===== src/rtl/hit_damage_ctrl.sv =====
// Attack/damage controller for one fighter: key edge -> windup -> hitbox test -> hit strobe -> cooldown.
// Tracks the victim's damage percent and the damage-scaled knockback distance.
module hit_damage_ctrl #(
    parameter logic [7:0]  ATTACK_KEY    = 8'h2C,
    parameter int unsigned WINDUP_FRAMES = 4,
    parameter int unsigned HIT_FRAMES    = 6,
    parameter int unsigned COOL_FRAMES   = 20,
    parameter int unsigned REACH         = 20,
    parameter int unsigned DMG_PER_HIT   = 12,
    parameter int unsigned DMG_MAX       = 999,
    parameter int unsigned KB_BASE       = 64,
    parameter int unsigned KB_SCALE      = 8
) (
    input  logic        frame_clk,
    input  logic        Reset_n,
    input  logic [7:0]  keycode_1,
    input  logic [7:0]  keycode_2,
    input  logic [7:0]  keycode_3,
    input  logic [7:0]  keycode_4,
    input  logic [9:0]  AtkX,
    input  logic [9:0]  AtkY,
    input  logic [9:0]  AtkW,
    input  logic [9:0]  AtkH,
    input  logic [9:0]  VicX,
    input  logic [9:0]  VicY,
    input  logic [9:0]  VicW,
    input  logic [9:0]  VicH,
    input  logic        vic_death,
    output logic        hit,
    output logic [12:0] launch_dist,
    output logic [9:0]  damage,
    output logic        attacking,
    output logic [2:0]  fsm_state
);

    localparam logic [2:0] S_IDLE   = 3'd0;
    localparam logic [2:0] S_WINDUP = 3'd1;
    localparam logic [2:0] S_ACTIVE = 3'd2;
    localparam logic [2:0] S_HIT    = 3'd3;
    localparam logic [2:0] S_COOL   = 3'd4;

    logic [2:0]  state, state_d;
    logic [5:0]  cnt, cnt_d;
    logic        key_prev, press, press_edge;
    logic [9:0]  damage_d, dmg_new;
    logic [12:0] launch_d, launch_new;
    logic [10:0] dmg_sum;
    logic [16:0] kb_sum;
    logic [11:0] atk_l, atk_r, atk_b, vic_r, vic_b;
    logic        overlap;

    assign press = (keycode_1 == ATTACK_KEY) || (keycode_2 == ATTACK_KEY) ||
                   (keycode_3 == ATTACK_KEY) || (keycode_4 == ATTACK_KEY);
    assign press_edge = press && !key_prev;
    assign fsm_state  = state;

    // 12-bit sums so X+W+REACH cannot wrap; the left edge clamps at 0 instead of underflowing.
    assign atk_l = ({2'b00, AtkX} >= 12'(REACH)) ? ({2'b00, AtkX} - 12'(REACH)) : 12'd0;
    assign atk_r = {2'b00, AtkX} + {2'b00, AtkW} + 12'(REACH);
    assign atk_b = {2'b00, AtkY} + {2'b00, AtkH};
    assign vic_r = {2'b00, VicX} + {2'b00, VicW};
    assign vic_b = {2'b00, VicY} + {2'b00, VicH};
    assign overlap = (atk_l < vic_r) && ({2'b00, VicX} < atk_r) &&
                     ({2'b00, AtkY} < vic_b) && ({2'b00, VicY} < atk_b);

    assign dmg_sum    = {1'b0, damage} + 11'(DMG_PER_HIT);
    assign dmg_new    = (dmg_sum > 11'(DMG_MAX)) ? 10'(DMG_MAX) : dmg_sum[9:0];
    assign kb_sum     = 17'(KB_BASE) + 17'(KB_SCALE) * {7'd0, dmg_new};
    assign launch_new = (kb_sum > 17'd8191) ? 13'h1FFF : kb_sum[12:0];

    always_comb begin
        state_d  = state;
        cnt_d    = cnt;
        damage_d = damage;
        launch_d = launch_dist;
        case (state)
            S_IDLE: begin
                if (press_edge) begin
                    state_d = S_WINDUP;
                    cnt_d   = 6'(WINDUP_FRAMES - 1);
                end
            end
            S_WINDUP: begin
                if (cnt == 6'd0) state_d = S_ACTIVE;
                else             cnt_d   = cnt - 6'd1;
            end
            S_ACTIVE: begin
                // A death on the connect frame cancels the hit outright.
                if (overlap && !vic_death) begin
                    state_d  = S_HIT;
                    cnt_d    = 6'(HIT_FRAMES - 1);
                    damage_d = dmg_new;
                    launch_d = launch_new;
                end else begin
                    state_d = S_COOL;
                    cnt_d   = 6'(COOL_FRAMES - 1);
                end
            end
            S_HIT: begin
                if (vic_death || cnt == 6'd0) begin
                    state_d = S_COOL;
                    cnt_d   = 6'(COOL_FRAMES - 1);
                end else begin
                    cnt_d = cnt - 6'd1;
                end
            end
            S_COOL: begin
                if (cnt == 6'd0) state_d = S_IDLE;
                else             cnt_d   = cnt - 6'd1;
            end
            default: begin
                state_d = S_IDLE;
                cnt_d   = 6'd0;
            end
        endcase
        if (vic_death) begin
            damage_d = 10'd0;
            launch_d = 13'(KB_BASE);
        end
    end

    always_ff @(posedge frame_clk or negedge Reset_n) begin
        if (!Reset_n) begin
            state       <= S_IDLE;
            cnt         <= 6'd0;
            key_prev    <= 1'b0;
            damage      <= 10'd0;
            launch_dist <= 13'(KB_BASE);
            hit         <= 1'b0;
            attacking   <= 1'b0;
        end else begin
            state       <= state_d;
            cnt         <= cnt_d;
            key_prev    <= press;
            damage      <= damage_d;
            launch_dist <= launch_d;
            hit         <= (state_d == S_HIT);
            attacking   <= (state_d == S_WINDUP) || (state_d == S_ACTIVE);
        end
    end

endmodule

===== config.mk =====
export PLATFORM = ihp-sg13g2
export DESIGN_NAME = hit_damage_ctrl
export DESIGN_NICKNAME = d
export VERILOG_FILES = /design/src/rtl/hit_damage_ctrl.sv
export SDC_FILE = /design/constraint.sdc
export NUM_CORES = 1
export LEC_CHECK = 0
export ABC_CLOCK_PERIOD_IN_PS = 3100
export BUFFER_PORTS_ARGS = -buffer_cell sg13g2_buf_4
export CAP_MARGIN = 20
export CORE_UTILIZATION = 57
export DETAILED_ROUTE_END_ITERATION = 12
export PLACE_DENSITY = 0.93
export SLEW_MARGIN = 40
export SYNTH_ARGS = -nofsm -noshare
export SYNTH_HDL_FRONTEND = slang
export SYNTH_SLANG_ARGS = --single-unit

===== constraint.sdc =====
create_clock -name frame_clk -period 3.1 [get_ports frame_clk]
set_input_delay 0.31 -clock frame_clk [delete_from_list [all_inputs] [get_ports frame_clk]]
set_output_delay 0.31 -clock frame_clk [all_outputs]
set_load 0.01 [all_outputs]

==> run metrics, run 1 <==
top cell type by total area after synthesis dfrbpq_1; P_leak 356 nW; CTS tree built; count leader, synth o21ai_1; Setup-failing EPs final 0; Max Slew Vio Count 0; Overall Power 0.00161 W; slowest CP cell or4_1; WHS Endpoint cnt[5]; Slew headroom 0.851; largest net degree at the start of global routing 9; top cell type's share of synthesized area 0.157; Chip Height 161 um; FF-to-FF path depth 11; total negative setup slack 0 ns; crit-path cells buf_4 > nand3_1 > a221oi_1 > or4_1 > a21oi_1 > a221oi_1 > buf_1 > xnor2_1 > a221oi_1 > a21o_1 > o21ai_1 > a221oi_1 > or4_1 > buf_1 > or4_1 > nand3_1; core area 15200 sq um; 1st-iter DRT viols 521; WL Metal3 8340 um; count of cell types in the netlist 39; Detail Route Antenna Nets 0; Fmax achieved 357 MHz; Final #Nets 1015; reg2reg start cnt[0]; pin slew with the least headroom to its limit 0.373 ns; Cells after Synth 793; WL Metal4 1180 um; DIE AREA 25900 sq um; number of core rows 32; CP arrival 2.91 ns; crit start category input port; most used cell, CP a221oi_1; routed wire length per instance 23.0 um; cell area after technology mapping 9050 sq um; Metal2 wire length 11200 um; yosys warns 1; DR DRC count 0; worst min path class reg -> reg; clock tree buffer depth 2; status finished clean; max cap viols 0; H-tree depth 3; first-pass GRT wire length 33800 um; Highest Signal Layer Metal5; vias in the first global route 5539; P_sw 0.000559 W; initial core utilization 0.595; Crit Path Class in -> reg; critical path endpoint category register; gr usage total 0.107; power density over the cells 150 nW/um^2; 1st-pass router iterations 5; vias per cell 6.62; Crit path max-delay family compound AO/OA/AOI/OAI gates; Final Hold Viols 0; layout cell share with drive strength beyond 1 0.184; max-fanout violation count 0; gp weighted congestion 0.582; Yosys reg bits 29; register area share after synthesis 0.157; sequential power share 0.386; total global routing overflow 0; average cell area after synthesis 11.4 sq um; area grow syn2layout 18.4%; clock slew at reported path FFs 0.04 ns; port bufs 139; commonest cells in the netlist o21ai_1, nor2_1, a21oi_1; Hold WS 0.280 ns; Post-synth top flop dfrbpq_1; clock skew 0.00605 ns; slowest stage delay, CP 0.25 ns; Die Wd 161 um; dpl cell area 10500 sq um; CTS buffer count 9; finished layout cell area 10700 sq um; Comb pwr share 0.487; flop2flop setup slack 1.33 ns; FF-to-FF End cnt[0]; RSZ-0062 raised after global routing no; worst-path maximum fanout 7; number of I/O pins 143; Tap Cells 0; Via Count 5966; CTS root buf buf_4; top cells by area, synth dfrbpq_1, xnor2_1, o21ai_1; CP Buf/Inv Count 3; Worst IR Drop VDD 0.00450 V; sw frac 0.347; internal power 0.00105 W; final WL 20700 um; CTS Hold Bufs 0; hold depth 1; HPWL Detailed 17700 um; HP Start cnt[5]; ANT cells 0; Worst Path Required 3.20 ns; initial antenna violation count 0; CTS sink count 29; Clock power frac 0.126; post-route minimum period 2.80 ns; crit share post-route 0.903; Worst-Skew Late Latency 0.22 ns
layout make-up:
cell class / instances / area [sq um]
clock buffer: 9 / 131
clock inverter: 3 / 16.3
fill: 741 / 4490
inverter: 47 / 258
multi-input combinational: 647 / 6660
sequential: 29 / 1420
tie: 3 / 21.8
timing repair buffer: 163 / 2210
how the worst max path moves through the flow:
stage,start,to,slack [ns],cells after the start
floorplan,VicY[0],launch_dist[6],0.39,19
global placement,VicY[0],damage[4],0.15,16
detailed placement,VicY[0],fsm_state[0],0.0004,16
CTS,VicY[0],fsm_state[0],0.24,16
global route,VicY[0],damage[3],0.10,16
finish,VicY[0],damage[3],0.30,16
power groups by stage:
| stage | logic, W | registers, W | clock network, W |
|---|---|---|---|
| after floorplan | 0.000573 | 0.000608 | 0 |
| after global placement | 0.000726 | 0.000624 | 0 |
| after detailed placement | 0.000764 | 0.000626 | 0 |
| after CTS | 0.000766 | 0.000620 | 0.000206 |
| after global routing | 0.000866 | 0.000626 | 0.000227 |
| final | 0.000784 | 0.000622 | 0.000203 |
layer usage:
layer   vias to the layer above  track usage
Metal4                        2      0.00139
Metal2                     2668        0.298
Metal5                        -            0
Metal1                     3035            -
Metal3                      261        0.146
placed cells by master (no fill, tap or decap), types with 2 or more instances in the layout:
cell,n
xor2_1,15
a22oi_1,24
nor4_2,3
nand2b_2,2
or4_1,5
nand2b_1,12
dfrbpq_1,29
a21oi_2,6
nand3_1,39
or3_1,8
nand3b_1,7
buf_1,22
tielo,3
nand2_1,61
and2_1,24
nor2b_1,26
a221oi_1,33
nor3_1,28
nor4_1,16
inv_1,49
nand4_1,17
buf_4,148
nor2_1,72
o21ai_1,74
and3_1,13
xnor2_1,50
a21oi_1,62
mux2_1,9
or2_1,13
a21o_1,23
cell families (layout without fill, tap and decap cells):
| group | after synthesis | after routing | share of synthesized area |
|---|---|---|---|
| other | 1 | 3 | 0.000802 |
| AND/OR/NAND/NOR | 351 | 351 | 0.353 |
| buffers and inverters | 116 | 222 | 0.107 |
| AO/OA/AOI/OAI | 222 | 222 | 0.260 |
| XOR/XNOR | 65 | 65 | 0.104 |
| multiplexers | 9 | 9 | 0.0180 |
| flip-flops | 29 | 29 | 0.157 |
sequential cells by signal, summed over array words and instances (netlist names):
signal,flops
key_prev,1
damage,10
hit,1
fsm_state,3
launch_dist,7
cnt,6
attacking,1
through the flow:
stage          cells  worst slack (ns)  utilization
2_1_floorplan    795             0.393            -
3_3_place_gp     888             0.152        0.693
3_5_place_dp     888          0.000432        0.693
4_1_cts          900             0.239        0.703
5_1_grt          901             0.103        0.705
6_report         901             0.300        0.705
what timing repair did:
action	in CTS	in global routing
endpoints found under the setup margin	0	9
setup buffers	0	1
resized for setup	0	1
(Power assumes the default switching activity.)
==> run 2, diff against run 1 <==
==> constraint.sdc (replaced) <==
create_clock -name frame_clk -period 3.1 [get_ports frame_clk]
set_input_delay 0.465 -clock frame_clk [delete_from_list [all_inputs] [get_ports frame_clk]]
set_output_delay 0.465 -clock frame_clk [all_outputs]
set_load 0.01 [all_outputs]
==> run metrics, run 2 (same netlist as run 1, synthesis figures left out) <==
number of core rows 32; PnR worst setup slack 0.195 ns; clock skew 0.00675 ns; 1st-pass router iterations 4; gp weighted congestion 0.587; Top Registers damage (10), launch_dist (7), cnt (6); Final #Nets 1024; clock slew at reported path FFs 0.03 ns; most common cell after layout, fill and taps aside buf_4; CTS buffer count 9; DIE AREA 25900 sq um; post-route minimum period 2.91 ns; initial antenna violation count 0; most flop-heavy register damage; CP arrival 3.01 ns; CTS sink count 29; flop2flop setup slack 1.30 ns; max-fanout violation count 0; Chip Height 161 um; Metal4 GRT Util 0.00401; Tap Cells 0; Max Slew Vio Count 0; Crit Path Class in -> reg; Final Util 0.708; crit start category input port; Worst Path Required 3.20 ns; crit share post-route 0.937; H-tree depth 3; HPWL Detailed 18000 um; DR DRC count 0; CTS tree built; Worst IR Drop VDD 0.00807 V; Final Hold Viols 0; CTS Hold Bufs 0; power density over the cells 150 nW/um^2; core area 15200 sq um; final WL 21300 um; Overall Power 0.00162 W; vias per cell 6.62; total global routing overflow 0; port bufs 139; Via Count 6023; ANT cells 0; pin slew with the least headroom to its limit 0.328 ns; vias in the first global route 5576; Metal2 track demand over resource 0.294; Filler cells 757; status finished clean; worst-path maximum fanout 8; Metal3 Use GR 0.148; layout cell share with drive strength beyond 1 0.182; total negative setup slack 0 ns; number of I/O pins 143; max reg flops 10; routed wire length per instance 23.4 um; Die Wd 161 um; worst min path class reg -> reg; Detail Route Antenna Nets 0; Worst-Skew Late Latency 0.22 ns; CTS root buf buf_4; first-pass GRT wire length 33700 um; critical path endpoint category register; Setup-failing EPs final 0; most frequent cells in the layout buf_4, o21ai_1, nor2_1; FF-to-FF path depth 11; max cap viols 0; area grow syn2layout 19.0%; pre-CTS WS 0.00544 ns; initial core utilization 0.595; Fmax achieved 344 MHz; most used routing layer Metal2; gr usage total 0.107; largest net degree at the start of global routing 9; Slew headroom 0.869; clock tree buffer depth 2; 1st-iter DRT viols 463; hold depth 1; P_leak 348 nW
-- run 2: changes by cell type in the layout (fill, tap and decap cells not counted), sizes merged --
cell / before / now
buf: 172 / 181
-- run 2: final timing paths --
kind / from / endpoint
hold reg to reg: cnt[5] / cnt[5]
setup / recovery: VicH[0] / launch_dist[10]
hold / removal: cnt[5] / cnt[5]
setup reg to reg: cnt[0] / cnt[0]
max in group asynchronous: Reset_n / key_prev
min in group asynchronous: Reset_n / damage[0]
-- run 2: critical path, stage by stage --
cell and delay [ns]:
buf_4 0.08, nand3_1 0.16, a221oi_1 0.21, or4_1 0.19, nand3_1 0.10, a221oi_1 0.16
buf_1 0.11, xor2_1 0.11, nor4_2 0.23, a22oi_1 0.14, a221oi_1 0.24, or2_1 0.13
a21oi_1 0.06, or4_1 0.22, nor2_1 0.08, buf_2 0.14, mux2_1 0.18
-- run 2: metrics by stage --
| stage | hold WS [ns] | cells | area (sq um) |
|---|---|---|---|
| finish | 0.276 | 910 | 10800 |
| global route | 0.301 | 910 | 10800 |
| CTS | 0.280 | 904 | 10700 |
| detailed placement | 0.269 | 892 | 10600 |
| global placement | 0.268 | 892 | 10600 |
| floorplan | 0.258 | 795 | 9070 |
-- run 2: final cells by class --
| class | count | area (sq um) | area share |
|---|---|---|---|
| repair buffers | 172 | 2270 | 0.211 |
| clock buffers | 9 | 131 | 0.0121 |
| inverters | 47 | 258 | 0.0239 |
| tie cells | 3 | 21.8 | 0.00202 |
| clock inverters | 3 | 16.3 | 0.00152 |
| flip-flops and latches | 29 | 1420 | 0.132 |
| multi-input cells | 647 | 6660 | 0.618 |
-- run 2: per-layer routing --
metal   wire length [um]  vias up  share of wire
Metal5                 7        -        0.00033
Metal4              1400        2          0.066
Metal3              8500      318           0.40
Metal2             11400     2668           0.54
Metal1                 -     3035              -
-- run 2: power breakdown --
| part | total, W | internal (W) | switching [W] |
|---|---|---|---|
| combinational | 0.000797 | 0.000359 | 0.000438 |
| sequential | 0.000618 | 0.000584 | 0.0000339 |
| clock | 0.000201 | 0.000109 | 0.0000920 |
| total | 0.00162 | 0.00105 | 0.000564 |
-- run 2: what timing repair did --
| item | in CTS | in global routing |
|---|---|---|
| setup buffers | 0 | 6 |
| endpoints found under the setup margin | 0 | 20 |
| gates resized for setup | 0 | 1 |
==> run 3, diff against run 2 <==
==> constraint.sdc (replaced) <==
create_clock -name frame_clk -period 3.1 [get_ports frame_clk]
set_input_delay 0.62 -clock frame_clk [delete_from_list [all_inputs] [get_ports frame_clk]]
set_output_delay 0.62 -clock frame_clk [all_outputs]
set_load 0.01 [all_outputs]
==> run metrics, run 3 (same netlist as run 1, synthesis figures left out) <==
slowest stage delay, CP 0.28 ns; total global routing overflow 0; vias in the first global route 5748; 1st-iter DRT viols 523; crit start category input port; Fmax achieved 329 MHz; PnR worst setup slack 0.0562 ns; reg2reg start cnt[0]; CTS root buf buf_4; HP Start launch_dist[11]; Worst-Skew Late Latency 0.22 ns; clock skew 0.00933 ns; critical path endpoint category register; CTS Hold Bufs 0; most frequent cells in the layout buf_4, o21ai_1, nor2_1; H-tree depth 3; WL Metal4 1650 um; vias per cell 6.70; most used cell, CP a221oi_1; power density over the cells 150 nW/um^2; clock tree buffer depth 2; Hold WS 0.306 ns; most flop-heavy register damage; CTS tree built; Top Registers damage (10), launch_dist (7), cnt (6); layout cell share with drive strength beyond 1 0.193; HPWL Detailed 18300 um; max cap viols 0; Chip Height 161 um; Filler cells 744; initial antenna violation count 0; Overall Power 0.00165 W; Crit. Startpoint VicH[0]; Detail Route Antenna Nets 0; total negative setup slack 0 ns; first-pass GRT wire length 34800 um; crit-path cells buf_8 > a21oi_2 > a221oi_1 > or4_1 > buf_2 > and3_1 > o21ai_1 > a21oi_2 > nor4_2 > buf_1 > a221oi_1 > a21o_1 > a22oi_1 > a221oi_1 > nor4_2 > buf_8 > buf_1 > nand2_2 > mux2_1; Final #Nets 1045; final WL 21900 um; port bufs 139; WL Metal3 8750 um; most common cell after layout, fill and taps aside buf_4; Setup-failing EPs final 0; pre-CTS WS -0.171 ns; Register Area 1420 sq um; area grow syn2layout 22.0%; max reg flops 10; status finished clean; clock slew at reported path FFs 0.04 ns; Final Hold Viols 0; CP arrival 3.14 ns; Metal2 wire length 11500 um; Crit Path Class in -> reg; 1st-pass router iterations 5; CTS buffer count 9; initial core utilization 0.595; CP Buf/Inv Count 5; slowest CP cell or4_1; Slew headroom 0.875; Worst Path Required 3.20 ns; DR DRC count 0; ANT cells 0; CTS sink count 29; gp weighted congestion 0.591; Via Count 6234; crit share post-route 0.982; core area 15200 sq um; Worst IR Drop VDD 0.00300 V; Multi-input gate area 6700 sq um; Max Slew Vio Count 0; largest net degree at the start of global routing 9; max-fanout violation count 0; number of core rows 32; P_leak 338 nW; post-route minimum period 3.04 ns; number of I/O pins 143; worst-path maximum fanout 8; DIE AREA 25900 sq um; gr usage total 0.110; routed wire length per instance 23.6 um; pin slew with the least headroom to its limit 0.314 ns; worst min path class reg -> reg; Crit path max-delay family compound AO/OA/AOI/OAI gates; Tap Cells 0; Die Wd 161 um
[run 3: changes by cell type in the layout (fill, tap and decap cells not counted)]
| cell | before | now |
|---|---|---|
| nor2_1 | 73 | 72 |
| buf_2 | 2 | 6 |
| nor3_1 | 28 | 26 |
| a21oi_2 | 6 | 9 |
| buf_4 | 149 | 145 |
| nor2b_1 | 26 | 24 |
| buf_1 | 30 | 45 |
| a21oi_1 | 62 | 59 |
| nor2_2 | 0 | 1 |
| nor3_2 | 1 | 3 |
| buf_8 | 0 | 6 |
| nor2b_2 | 0 | 2 |
[run 3: worst paths after layout]
check	endpoint	slack [ns]	cells after the start
worst max-delay path	damage[7]	0.06	19
worst min-delay path	launch_dist[11]	0.31	2
worst max register to register	cnt[0]	1.31	11
worst min register to register	launch_dist[11]	0.31	2
max in group asynchronous	cnt[2]	2.17	2
min in group asynchronous	launch_dist[10]	0.61	1
[run 3: worst register-to-register path: cells and delay by family, from the launching register on]
kind	cells	stage delay [ns]
and+or+nand+nor	7	0.87
AOI/OAI and AO/OA	4	0.57
DFF	1	0.23
[run 3: through the flow]
stage | utilization | instance area [sq um] | std cells
2_1_floorplan | - | 9070 | 795
4_1_cts | 0.712 | 10800 | 915
5_1_grt | 0.726 | 11000 | 931
3_3_place_gp | 0.703 | 10700 | 903
3_5_place_dp | 0.703 | 10700 | 903
6_report | 0.726 | 11000 | 931
[run 3: report_power, final]
| part | switching (W) | internal, W | total, W |
|---|---|---|---|
| clock | 0.0000901 | 0.000109 | 0.000199 |
| sequential | 0.0000344 | 0.000584 | 0.000619 |
| combinational | 0.000453 | 0.000383 | 0.000836 |
| total | 0.000577 | 0.00108 | 0.00165 |
[run 3: routing by layer]
layer   part of all wire  track usage  vias to the layer above
Metal1                 -            -                     3084
Metal2              0.52        0.302                     2777
Metal3              0.40        0.150                      369
Metal4             0.075      0.00697                        4
Metal5            0.0016            0                        -
[run 3: layout make-up]
class	count	share of cell area
inverter	47	0.0233
clock inverter	3	0.00148
clock buffer	9	0.0118
timing repair buffer	193	0.226
tie	3	0.00197
multi-input combinational	647	0.607
sequential	29	0.129
[run 3: what timing repair did]
item | 4_1_cts | 5_1_grt
resized for setup | 0 | 16
endpoints found under the setup margin | 0 | 24
setup buffers | 0 | 16
